<file path="src/rtl/led_pkg.sv">
// Shared mode encoding and helpers for the LED pattern generator.
package led_pkg;

  localparam int MODE_W = 2;

  localparam logic [MODE_W-1:0] MODE_OFF    = 2'd0;
  localparam logic [MODE_W-1:0] MODE_BLINK  = 2'd1;
  localparam logic [MODE_W-1:0] MODE_SHIFT  = 2'd2;
  localparam logic [MODE_W-1:0] MODE_BOUNCE = 2'd3;

  // Mode advance wraps BOUNCE back to OFF through natural 2-bit overflow.
  function automatic logic [MODE_W-1:0] next_mode(input logic [MODE_W-1:0] m);
    return m + 1'b1;
  endfunction

endpackage

</file>
<file path="src/rtl/btn_debounce.sv">
// Push-button debouncer: 2-FF synchroniser, stability counter and a
// registered single-cycle pulse on each accepted press.
module btn_debounce #(
  parameter int DEB_CYCLES = 120000
) (
  input  logic CLK,
  input  logic RST,
  input  logic BTN_RAW,
  output logic LEVEL,
  output logic PRESS
);

  localparam int CW = $clog2(DEB_CYCLES);

  logic          sync1_q, sync2_q;
  logic          level_q, level_d;
  logic          press_q, press_d;
  logic [CW-1:0] cnt_q, cnt_d;

  // NOTE: every variable written here gets a default first, so no latch is inferred.
  always_comb begin
    cnt_d   = '0;
    level_d = level_q;
    press_d = 1'b0;
    if (sync2_q != level_q) begin
      // The edge that would bring the count to DEB_CYCLES accepts the new level.
      if (cnt_q == CW'(DEB_CYCLES - 1)) begin
        level_d = sync2_q;
        press_d = sync2_q;
      end else begin
        cnt_d = cnt_q + 1'b1;
      end
    end
  end

  // NOTE: state registers use non-blocking assignments so all flops update together.
  always_ff @(posedge CLK) begin
    if (RST) begin
      sync1_q <= 1'b0;
      sync2_q <= 1'b0;
      level_q <= 1'b0;
      press_q <= 1'b0;
      cnt_q   <= '0;
    end else begin
      sync1_q <= BTN_RAW;
      sync2_q <= sync1_q;
      level_q <= level_d;
      press_q <= press_d;
      cnt_q   <= cnt_d;
    end
  end

  assign LEVEL = level_q;
  assign PRESS = press_q;

endmodule

</file>
<file path="src/rtl/led_pattern_gen.sv">
// LED pattern generator: off/blink/shift/bounce modes, stepped by a
// prescaler, with debounced mode-cycle and run/pause buttons.
module led_pattern_gen
  import led_pkg::*;
#(
  parameter int N_LEDS     = 8,
  parameter int DIV        = 6000000,
  parameter int DEB_CYCLES = 120000
) (
  input  logic              CLK,
  input  logic              RST,
  input  logic              SW_MODE,
  input  logic              SW_RUN,
  output logic [N_LEDS-1:0] LED,
  output logic [MODE_W-1:0] MODE,
  output logic              RUNNING
);

  localparam int PW = $clog2(DIV);

  logic              mode_press, run_press;
  logic [MODE_W-1:0] mode_q, mode_d;
  logic              run_q, run_d;
  logic [PW-1:0]     presc_q, presc_d;
  logic              dir_down_q, dir_down_d;
  logic [N_LEDS-1:0] led_q, led_d;
  logic              active, step;

  btn_debounce #(.DEB_CYCLES(DEB_CYCLES)) u_deb_mode (
    .CLK     (CLK),
    .RST     (RST),
    .BTN_RAW (SW_MODE),
    .LEVEL   (),
    .PRESS   (mode_press)
  );

  btn_debounce #(.DEB_CYCLES(DEB_CYCLES)) u_deb_run (
    .CLK     (CLK),
    .RST     (RST),
    .BTN_RAW (SW_RUN),
    .LEVEL   (),
    .PRESS   (run_press)
  );

  assign active = run_q && (mode_q != MODE_OFF);
  assign step   = active && (presc_q == PW'(DIV - 1));

  always_comb begin
    mode_d     = mode_q;
    run_d      = run_q;
    presc_d    = presc_q;
    dir_down_d = dir_down_q;
    led_d      = led_q;

    if (active) presc_d = step ? '0 : presc_q + 1'b1;

    if (step) begin
      case (mode_q)
        MODE_BLINK: led_d = ~led_q;
        MODE_SHIFT: led_d = {led_q[N_LEDS-2:0], led_q[N_LEDS-1]};
        MODE_BOUNCE: begin
          // End bits reverse direction and step inward in the same tick.
          if (!dir_down_q) begin
            if (led_q[N_LEDS-1]) begin
              dir_down_d = 1'b1;
              led_d      = {1'b0, led_q[N_LEDS-1:1]};
            end else begin
              led_d = {led_q[N_LEDS-2:0], 1'b0};
            end
          end else begin
            if (led_q[0]) begin
              dir_down_d = 1'b0;
              led_d      = {led_q[N_LEDS-2:0], 1'b0};
            end else begin
              led_d = {1'b0, led_q[N_LEDS-1:1]};
            end
          end
        end
        default: led_d = '0;
      endcase
    end

    // A mode press overrides any step in the same cycle and restarts the pattern.
    if (mode_press) begin
      mode_d     = next_mode(mode_q);
      presc_d    = '0;
      dir_down_d = 1'b0;
      if (mode_d == MODE_SHIFT || mode_d == MODE_BOUNCE) led_d = N_LEDS'(1);
      else                                               led_d = '0;
    end

    if (run_press) run_d = ~run_q;
  end

  always_ff @(posedge CLK) begin
    if (RST) begin
      mode_q     <= MODE_OFF;
      run_q      <= 1'b1;
      presc_q    <= '0;
      dir_down_q <= 1'b0;
      led_q      <= '0;
    end else begin
      mode_q     <= mode_d;
      run_q      <= run_d;
      presc_q    <= presc_d;
      dir_down_q <= dir_down_d;
      led_q      <= led_d;
    end
  end

  assign LED     = led_q;
  assign MODE    = mode_q;
  assign RUNNING = run_q;

endmodule

</file>
<file path="config.mk">
export PLATFORM = asap7
export DESIGN_NAME = led_pattern_gen
export DESIGN_NICKNAME = d
export VERILOG_FILES = /design/src/rtl/led_pkg.sv /design/src/rtl/btn_debounce.sv /design/src/rtl/led_pattern_gen.sv
export SDC_FILE = /design/constraint.sdc
export NUM_CORES = 1
export LEC_CHECK = 0
export ABC_AREA = 1
export BUFFER_PORTS_ARGS = -buffer_cell BUFx4_ASAP7_75t_R
export CORE_MARGIN = 1.2
export CORE_UTILIZATION = 30
export CORNER = TC
export DETAILED_ROUTE_END_ITERATION = 8
export MAX_ROUTING_LAYER = M5
export PLACE_DENSITY = 0.55
export SYNTH_ARGS = -nofsm -noshare
export SYNTH_HDL_FRONTEND = slang
export SYNTH_SLANG_ARGS = --single-unit
export TNS_END_PERCENT = 5
</file>
<file path="constraint.sdc">
# times in ps, capacitances in fF
create_clock -name CLK -period 630 [get_ports CLK]
set_clock_uncertainty 10 [all_clocks]
set_input_delay 63 -clock CLK [delete_from_list [all_inputs] [get_ports CLK]]
set_output_delay 63 -clock CLK [all_outputs]
set_load 0.5 [all_outputs]
</file>
# Yosys cells after proc, flatten, opt, wreduce, memory -nomap -nowiden
# Cells that the tools add are included.
# word_totals
register_bits,77
output_inout_bits,11
word_cells,59
# op_classes
n_addsub,4
n_eq_ne,10
mux,11
bitwise,6
n_reduce_logical,13
# op_table
op,count
$mux 8,5
$add 17x1->17 const B,2
$eq 17x17->1 const B,2
$pmux 8 s3,1
$add 23x1->23 const B,1
$eq 23x23->1 const B,1
$mux 23,1
$reduce_or 3->1,4
$eq 2x2->1 const B,4
$not 8->8,1
$reduce_and 2->1,3
$not 1->1,5
$mux 1,4
$reduce_bool 2->1,2
$add 2x1->2 const B,1
$eq 2x1->1 const B,1
$logic_and 1x1->1,2
$ne 1x1->1,2
$reduce_or 2->1,1
$logic_or 1x1->1,1

# Depth between registers and ports, before layout
# Gate-level depths: netlist (run 1).
# logic_depth
depth_word,5
mapped_depth,9
depth_no_buf,9

# Modules after synthesis
# A second synthesis (run 1) with hierarchy kept.
# hier_totals
cells_unflattened,637
area_unflattened_um2,76.720
# modules_own_cells
module,n_inst,cells_per_inst,area_per_inst_um2,seq_area_each_um2
btn_debounce,2,157,19.800,6.124
led_pattern_gen,1,323,37.121,10.206

# Least setup slack after synthesis (run 1)
# Ideal clock, no wire load.
# synth_timing
kind,flip-flop to flip-flop
startpoint,register presc_q[0]
endpoint,register presc_q[20]
setup_ps,19.6
t_arrival_ps,254.1
path_slack_ps,346.3
stages_incl_launch_ff,9
synth_period_minus_slack_ps,283.7
cell_sequence,DFFHQNx1 NOR2x2 NAND2x2 NOR2x2 NAND2x2 INVx2 AOI21x1 BUFx12f AND3x4
# synth_between
elab_chain_cells,3
word_cells_on_any_way,4
# synth_lines
item,line,source
"start, declared",led_pattern_gen.sv:24,"logic [PW-1:0] presc_q, presc_d;"
"start signal, assigned",led_pattern_gen.sv:105,presc_q <= presc_d;
"parallel branches: the longest is 2 deep, another holds $add 23x1->23",--,
$mux 23 (*),led_pattern_gen.sv:55,if (active) presc_d = step ? '0 : presc_q + 1'b1;
# Mark *: on every way between the ends.
# A chain may end at the register's enable or synchronous reset.

# Final worst setup path (run 1)
# layout_timing
startpoint,register u_deb_mode.cnt_q[0]
endpoint,register u_deb_mode.cnt_q[16]
# layout_between
elab_chain_cells,2
word_cells_on_any_way,3
# layout_lines
item,line,source
"start, declared",btn_debounce.sv:18,"logic [CW-1:0] cnt_q, cnt_d;"
"start signal, assigned",btn_debounce.sv:49,cnt_q <= cnt_d;
"parallel branches: the longest is 2 deep, another holds $add 17x1->17",--,
# Several ways; the timed one is not identified.

==> metrics, run 1 <==
Initial Utilization=30.7%; Final setup viols=0; sequential cell area fraction in the yosys report=between 30% and 40%; Avg Inst Size Synth=about 0.12 sq um; Tot GR Track Use=6.16%; Tightest Pin Transition=about 140 ps; WL/cell=1.60 um; Post-CTS Setup Bufs=0; Filler Cells Inserted=982; Max Used Layer=M5; fin cells=645; total power=0.259 mW; placed insts=630; DR vias/cell=6.00; clock transition at the registers of the reported paths=26 ps; Max-Cap Viols=0; nets=~540; vias after detailed routing=3872; compound-gate portion of the synthesized area=15.0%; status=finished clean; asr flop ratio synth=0%; CTS H-tree depth=3; crit path kind=reg2reg; Arr. time, crit path=369 ps; Finished Core Util=around a third; wl on M2=432 um; Critical Path Max Stage Delay=approximately 70 ps; vias in the first global route=3907; Die Area=289 sq um; CP startpoint kind=register; CP Cell Sequence=NOR2x1, AND3x1, NAND2x1, NOR2x1, AOI21x1, INVx1, AOI21x1; Antenna Violating Nets Remaining=0; Slew HR=roughly 55%; largest family of logic cells by synthesized area=simple AND/OR/NAND/NOR gates; FMAX=3050 MHz; hold path startpoint=SW_MODE; Netlist cell types=32; Hold Path Class=in2reg; FF-to-FF setup slack=302 ps; num ports=15; DRC=0; CP max FO=13; cell chosen for the clock root=BUFx4; hold depth=2; Reg2Reg Depth=7; RSZ-0062 raised after global routing=no; reg2reg end=u_deb_mode.cnt_q[16]; min Tclk post-route=328 ps; worst hold margin=12.9 ps; post-synth top area share=35.1%; die height=17.0 um; CTS max path bufs=2; TritonCTS clock tree=done; #FFs+latches synth=77; PostCTS Resize Cnt=0; XOR/XNOR Fraction of Synth Area=under 10%; Fin. Hold Viols=0; synthesized cell area=between 60 and 70 sq um; Area Overhead vs Synth=9.15%; share of post-route cells with drive strength above 1=22.4%; Rows=53; CTS Buf Count=9; M3 WL=528 um; CP Capture Type=register; Clock Latency Late Sink=65 ps; first-pass GRT wire length=between 1.5 and 2 mm; CTS sink count=between 70 and 80; syn_nets=520; Buffers on Ports=14; Pleak=around 60 nW; top_reg_cell synth=DFFHQNx1; M4 wire length=41 um; Peak VDD IR=1280 uV; CP max stage cell=DFFHQNx1; Mapped Cells=516; post-synthesis simple-gate area fraction=39.3%; Post-Route Setup TNS=0 ps; core area=between 200 and 250 sq um; GP Congestion=0.585; commonest cells after routing, fill and taps aside=NOR2x1 (83), DFFHQNx1 (77), INVx1 (75); Synth area leader=DFFHQNx1; PwrDens=3710 nW/um^2; Critical R2R Launch=u_deb_mode.cnt_q[0]; adder-cell share of the synthesized area=0%; initial drt markers=just under 50; largest net degree at the start of global routing=15; Synth area leaders=DFFHQNx1 (35%), NOR2x1 (11%), NAND2x1 (7.0%), INVx1 (5.1%), AND2x2 (4.7%); WP data required=around 670 ps; critical path launch point=u_deb_mode.cnt_q[0]; WHS Endpoint=u_deb_mode.sync1_q; drt total wl=1.03 mm; First-pass DRT Iterations=3; commonest non-fill, non-tap cell in the layout=NOR2x1; DIE WIDTH=~17 um; Congestion Overflow GR=0; Final Slew Violations=0; # diodes=0; CTS Hold Bufs=0; post-detail-place hpwl=800 um; crit share post-route=52.0%; yosys warns=1
[synthesized netlist by cell type (2+ instances only)]
library cell and count:
AND2x2 34, AND3x1 24, AND3x4 4, AND4x1 7, AO21x1 21, AOI211x1 3, AOI21x1 20, AOI22x1 5
BUFx2 4, BUFx3 3, DFFHQNx1 77, INVx1 75, INVx2 6, NAND2x1 51, NAND2x2 12, NAND3x1 17
NOR2x1 83, NOR2x2 3, NOR3x1 7, OA21x2 14, OAI21x1 17, OAI22x1 2, OR3x1 5, OR4x1 2
XOR2x2 13
[worst max-delay path by stage]
stage | to | slack, ps | depth (start not counted)
5_1_grt | u_deb_mode.cnt_q[16] | 286 | 7
6_report | u_deb_mode.cnt_q[16] | 302 | 7
2_1_floorplan | presc_q[20] | 346 | 8
4_1_cts | u_deb_mode.cnt_q[16] | 297 | 7
3_5_place_dp | LED[5] | 285 | 7
3_3_place_gp | LED[5] | 289 | 7
[cells by family (layout without fill, tap and decap cells)]
group / count (synthesis) / after routing
and+or+nand+nor: 250 / 250
xor gates and xnor gates: 14 / 14
buffers and inverters: 90 / 113
AOI/OAI and AO/OA: 85 / 85
DFF: 77 / 77
[cell type report]
cell class | instances | area, sq um | share of cell area, %
timing repair buffer | 16 | 1.60 | 2.30
clock buffer | 12 | 1.68 | 2.40
inverter | 82 | 3.70 | 5.31
multi-input combinational | 349 | 36.9 | 52.9
clock inverter | 3 | 0.292 | 0.418
tap | 106 | 3.09 | 4.43
sequential | 77 | 22.5 | 32.2
[state kept, by name, indices dropped and copies added, names as in the netlist]
| name | cells |
|---|---|
| u_deb_run.LEVEL | 1 |
| u_deb_mode.sync1_q | 1 |
| u_deb_mode.PRESS | 1 |
| u_deb_run.PRESS | 1 |
| u_deb_mode.cnt_q | 17 |
| LED | 8 |
| u_deb_run.sync1_q | 1 |
| presc_q | 23 |
| u_deb_run.cnt_q | 17 |
| u_deb_mode.sync2_q | 1 |
| dir_down_q | 1 |
| u_deb_run.sync2_q | 1 |
| RUNNING | 1 |
| u_deb_mode.LEVEL | 1 |
| MODE | 2 |
[where the power goes]
group          switching (mW)  internal, mW  total (mW)
logic                 0.00435       0.00197     0.00636
clock network          0.0545        0.0537       0.108
registers            0.000387         0.144       0.144
total                  0.0593         0.200       0.259
[layer usage]
| layer | vias to the layer above | global-route usage, % |
|---|---|---|
| M7 | - | - |
| M6 | 0 | - |
| M5 | 0 | 1.52 |
| M4 | 26 | 1.59 |
| M3 | 75 | 9.80 |
| M2 | 2099 | 10.1 |
| M1 | 1672 | - |
[per-stage QoR]
stage / setup slack, ps / area, sq um
global route: 286 / 69.7
CTS: 297 / 69.7
finish: 302 / 69.7
global placement: 289 / 67.8
floorplan: 346 / 63.9
detailed placement: 285 / 67.8
[worst max-delay path, delay by kind of cell, from the launching register on]
| family | cells | cell delay (ps) |
|---|---|---|
| simple gates | 4 | 106 |
| compound gates | 2 | 75 |
| buf+inv | 1 | 52 |
| flops | 1 | 68 |
Note: power is estimated with default switching activity, not from simulation.
==> run 2: changes to the inputs <==
- clock period: 630 -> 330 ps (I/O delays scaled with it)
==> run 2 against run 1 <==
Against the previous run:
- sequential cell count did not move
- utilization grew 0.36 points
- combinational power is 120% higher
- clock-buffer cell count rose by 1
- routed wire length decreased by 0.48%
- sequential power up 92%
- largest cell class unchanged
==> metrics, run 2 (synthesized netlist as in run 1, its figures left out) <==
biggest registers after layout=presc_q (23), u_deb_mode.cnt_q (17), u_deb_run.cnt_q (17); Filler Cells Inserted=976 (-0.61%); clock transition at the registers of the reported paths=25 ps (about the same); Most flops, register=presc_q; Final Slew Violations=0 (unchanged); Hold Path Class=in2reg; Buffers on Ports=14 (unchanged); # diodes=0 (unchanged); CTS max path bufs=2 (unchanged); Peak VDD IR=1930 uV (+51%); Post-CTS Setup Bufs=0 (unchanged); vias in the first global route=3963 (+1.4%); Die Area=289 sq um (unchanged); first-pass GRT wire length=1.77 mm (+0.85%); Initial Utilization=30.7% (unchanged); Post-Route Setup TNS=0 ps (unchanged); Critical R2R Launch=u_deb_mode.cnt_q[0]; CP max stage cell=DFFHQNx1; drt total wl=1.03 mm (-0.48%); DRC=0 (unchanged); status=finished clean; initial drt markers=83 (+69%); FF-to-FF setup slack=29 ps (-274 ps); WHS Endpoint=u_deb_mode.LEVEL; largest net degree at the start of global routing=15 (unchanged); commonest cells after routing, fill and taps aside=NOR2x1 (83), DFFHQNx1 (77), INVx1 (75); Max-Cap Viols=0 (unchanged); Area Overhead vs Synth=10.3%; CTS sink count=77 (unchanged); Clock Latency Late Sink=65 ps (about the same); pre-CTS WS=28.8 ps (-256 ps); hold path startpoint=RST; Antenna Violating Nets Remaining=0 (unchanged); Fin. Hold Viols=0 (unchanged); CP Cell Sequence=NOR2x1, AND3x1, NAND2x1, NOR2x1, AOI21x1, INVx1, AOI21x1; fin cells=655 (+1.6%); area of the multi-input gates=36.9 sq um (unchanged); PwrDens=6970 nW/um^2 (+88%); RSZ-0062 raised after global routing=no; cell chosen for the clock root=BUFx4; share of post-route cells with drive strength above 1=23.9% (+1.4 points); CTS H-tree depth=3 (unchanged); commonest non-fill, non-tap cell in the layout=NOR2x1; Rows=53 (unchanged); Critical Path Max Stage Delay=67 ps (about the same); WL/cell=1.57 um (-2.0%); final setup margin=28.5 ps (-274 ps); post-detail-place hpwl=782 um (-2.2%); FMAX=3320 MHz (+8.7%); area of all placed cells without fillers=70.5 sq um (+1.1%); GP Congestion=0.561 (-4.1%); hold depth=4 (+2); CP max FO=9 (-4); Reg2Reg Depth=7 (unchanged); Tot GR Track Use=6.12% (-0.037 points); Top delay family on crit path=simple AND/OR/NAND/NOR gates; min Tclk post-route=301 ps (-26.3 ps); CP startpoint kind=register; max reg flops=23 (unchanged); CP Capture Type=register; TritonCTS clock tree=done; WP data required=372 ps (-299 ps); core area=208 sq um (unchanged); Slew HR=68.3% (+14 points); crit share post-route=91.4% (+39 points); DIE WIDTH=17.0 um (unchanged); Congestion Overflow GR=0 (unchanged); CTS Buf Count=9 (unchanged); Register Area=22.5 sq um (unchanged); Tightest Pin Transition=101 ps (-43.4 ps); total power=0.491 mW (+90%); critical path launch point=u_deb_mode.cnt_q[0]; First-pass DRT Iterations=2 (-1); num ports=15 (unchanged); vias after detailed routing=3944 (+1.9%); placed insts=633 (+0.48%); crit path kind=reg2reg; die height=17.0 um (unchanged); DR vias/cell=6.02 (+0.30%); nets=548 (+1.7%); buffers and inverters on the worst path=1 (unchanged); Arr. time, crit path=343 ps (-25 ps); Final setup viols=0 (unchanged); dpl cell area=68.1 sq um (+0.47%); reg2reg end=u_deb_mode.cnt_q[16]; Pleak=62.0 nW (+1.6%)
run 2: worst max path at each step:
| stage | slack (ps) | end | cells after the start |
|---|---|---|---|
| after floorplan | 46 | presc_q[20] | 8 |
| after global placement | 36 | LED[5] | 9 |
| after detailed placement | 29 | u_deb_mode.cnt_q[13] | 7 |
| after CTS | 26 | u_deb_mode.cnt_q[16] | 7 |
| after global routing | 12 | u_deb_mode.cnt_q[16] | 7 |
| final | 29 | u_deb_mode.cnt_q[16] | 7 |
run 2: report_power, final:
part	switching (mW)	internal (mW)
Sequential	0.000707	0.275
Clock	0.103	0.0984
Combinational	0.00898	0.00518
Total	0.113	0.378
run 2: metrics by stage:
stage	hold WS, ps	utilization (%)
after floorplan	30.0	-
after global placement	39.4	32.8
after detailed placement	39.2	32.8
after CTS	12.9	33.9
after global routing	11.3	33.9
final	14.8	33.9
run 2: worst register-to-register path, stage delays in order (launching register included):
cell and delay (ps):
DFFHQNx1 67, NOR2x1 28, AND3x1 30, NAND2x1 27
NOR2x1 21, AOI21x1 39, INVx1 45, AOI21x1 21
run 2: final cells by class:
type	count	share of cell area, %
multi-input cells	349	52.4
flip-flops and latches	77	31.9
inverters	82	5.25
well taps	106	4.39
repair buffers	25	3.35
clock buffers	13	2.36
clock inverters	3	0.414
run 2: what timing repair did:
action	4_1_cts	5_1_grt
setup endpoints to repair	0	0
resized for setup	0	0
hold buffers	6	0
endpoints found under the hold margin	6	0
run 2: routing by layer:
layer,wire length [um],GRT usage (%),part of all wire (%)
M7,0,-,0
M6,0,-,0
M5,25,1.34,2.4
M4,43,1.53,4.2
M3,528,9.89,51
M2,430,10.0,42
==> run 3: changes to the inputs <==
- SLEW_MARGIN: not set -> 20
- clock period: 330 -> 320 ps (I/O delays scaled with it)
==> run 3 against run 2 <==
Against the previous run:
- combinational power increased by 4%
- utilization increased by 0.51 points
- non-clock buffer count increased by 4
- critical endpoint is now LED[5]
==> metrics, run 3 (synthesized netlist as in run 1, its figures left out) <==
die height=17.0 um (unchanged); crit path kind=reg2reg; critical path launch point=presc_q[0]; max reg flops=23 (unchanged); Slew HR=67.6% (-0.78 points); RSZ-0062 raised after global routing=no; Pleak=64.1 nW (+3.3%); nets=552 (+0.73%); Buffers on Ports=14 (unchanged); commonest non-fill, non-tap cell in the layout=NOR2x1; CTS Buf Count=9 (unchanged); cell chosen for the clock root=BUFx4; TritonCTS clock tree=done; dpl cell area=68.4 sq um (+0.51%); Peak VDD IR=2270 uV (+18%); FMAX=3430 MHz (+3.5%); Post-CTS Setup Bufs=0 (unchanged); Final setup viols=0 (unchanged); FF-to-FF setup slack=29 ps (about the same); Register Area=22.5 sq um (unchanged); vias in the first global route=3950 (-0.33%); Rows=53 (unchanged); Clock Latency Late Sink=65 ps (about the same); first-pass GRT wire length=1.79 mm (+1.0%); reg2reg end=LED[5]; First-pass DRT Iterations=3 (+1); Max-Cap Viols=0 (unchanged); biggest registers after layout=presc_q (23), u_deb_mode.cnt_q (17), u_deb_run.cnt_q (17); CP startpoint kind=register; Reg2Reg Depth=9 (+2); clock transition at the registers of the reported paths=25 ps (about the same); CP max FO=12 (+3); # diodes=0 (unchanged); min Tclk post-route=291 ps (-10.2 ps); CP Capture Type=register; WP data required=363 ps (-9 ps); status=finished clean; CTS max path bufs=2 (unchanged); Tot GR Track Use=6.26% (+0.14 points); Tightest Pin Transition=104 ps (+2.49 ps); DRC=0 (unchanged); CTS Hold Bufs=6 (unchanged); Initial Utilization=30.7% (unchanged); Congestion Overflow GR=0 (unchanged); Fin. Hold Viols=0 (unchanged); Most flops, register=presc_q; area of the multi-input gates=36.9 sq um (unchanged); DIE WIDTH=17.0 um (unchanged); CTS H-tree depth=3 (unchanged); vias after detailed routing=3879 (-1.6%); crit share post-route=91.0% (-0.32 points); post-detail-place hpwl=800 um (+2.4%); Arr. time, crit path=334 ps (-9 ps); critical path endpoint=LED[5]; drt total wl=1.05 mm (+2.2%); core area=208 sq um (unchanged); num ports=15 (unchanged); hold depth=4 (unchanged); commonest cells after routing, fill and taps aside=NOR2x1 (83), DFFHQNx1 (77), INVx1 (75); PwrDens=7970 nW/um^2 (+14%); Post-Route Setup TNS=0 ps (unchanged); Hold Path Class=in2reg; PostCTS Resize Cnt=0 (unchanged); share of post-route cells with drive strength above 1=24.3% (+0.41 points); Final Slew Violations=0 (unchanged); Critical R2R Launch=presc_q[0]; Antenna Violating Nets Remaining=0 (unchanged); largest net degree at the start of global routing=14 (-1); Area Overhead vs Synth=12.0%; Die Area=289 sq um (unchanged); DR vias/cell=5.90 (-2.1%); Filler Cells Inserted=977 (+0.10%); GP Congestion=0.561 (about the same); CTS sink count=77 (unchanged); area of all placed cells without fillers=71.5 sq um (+1.5%); initial drt markers=68 (-18%); WL/cell=1.60 um (+1.8%)
==> run 3: worst min path at each step <==
stage,start,to,slack (ps)
after floorplan,SW_MODE,u_deb_mode.sync1_q,29
final,RST,u_deb_mode.LEVEL,15
after detailed placement,u_deb_run.sync1_q,u_deb_run.sync2_q,39
after global placement,u_deb_run.sync1_q,u_deb_run.sync2_q,39
after global routing,SW_MODE,u_deb_mode.sync1_q,7
after CTS,RST,u_deb_mode.LEVEL,12
==> run 3: worst max-delay path, cell delays in order (launching register included) <==
cell and delay [ps]:
DFFHQNx1 72, NOR2x2 25, NAND2x2 22, NOR2x2 22, NAND2x2 26, INVx2 10, AOI21x1 22, BUFx6f 33
NAND2x1 18, NAND2x2 14
==> run 3: per-layer routing <==
metal | wire, um | part of all wire [%] | track usage, % | up-vias
M7 | 0 | 0 | - | -
M6 | 0 | 0 | - | 0
M5 | 22 | 2.1 | 1.21 | 0
M4 | 38 | 3.6 | 1.78 | 22
M3 | 543 | 52 | 10.2 | 66
M2 | 445 | 42 | 10.1 | 2093
M1 | - | - | - | 1698
==> run 3: where the power goes <==
group	internal (mW)	switching, mW
combinational	0.00555	0.00925
sequential	0.283	0.000735
clock	0.164	0.107
total	0.453	0.117
==> run 3: final cells by class <==
type                    instances  share of cell area, %
multi-input cells             349                   51.6
repair buffers                 29                   3.79
clock inverters                 1                  0.163
clock buffers                  14                   3.57
well taps                     106                   4.32
flip-flops and latches         77                   31.4
inverters                      82                   5.18
==> run 3: through the flow <==
| stage | power [mW] | hold WS, ps | setup WS, ps | util, % | cells |
|---|---|---|---|---|---|
| 2_1_floorplan | 0.308 | 29.0 | 36.3 | - | 516 |
| 3_3_place_gp | 0.310 | 39.4 | 33.1 | 32.9 | 637 |
| 3_5_place_dp | 0.310 | 39.2 | 29.0 | 32.9 | 637 |
| 4_1_cts | 0.577 | 11.5 | 28.6 | 34.4 | 658 |
| 5_1_grt | 0.587 | 7.18 | 17.3 | 34.4 | 658 |
| 6_report | 0.570 | 14.7 | 28.7 | 34.4 | 658 |
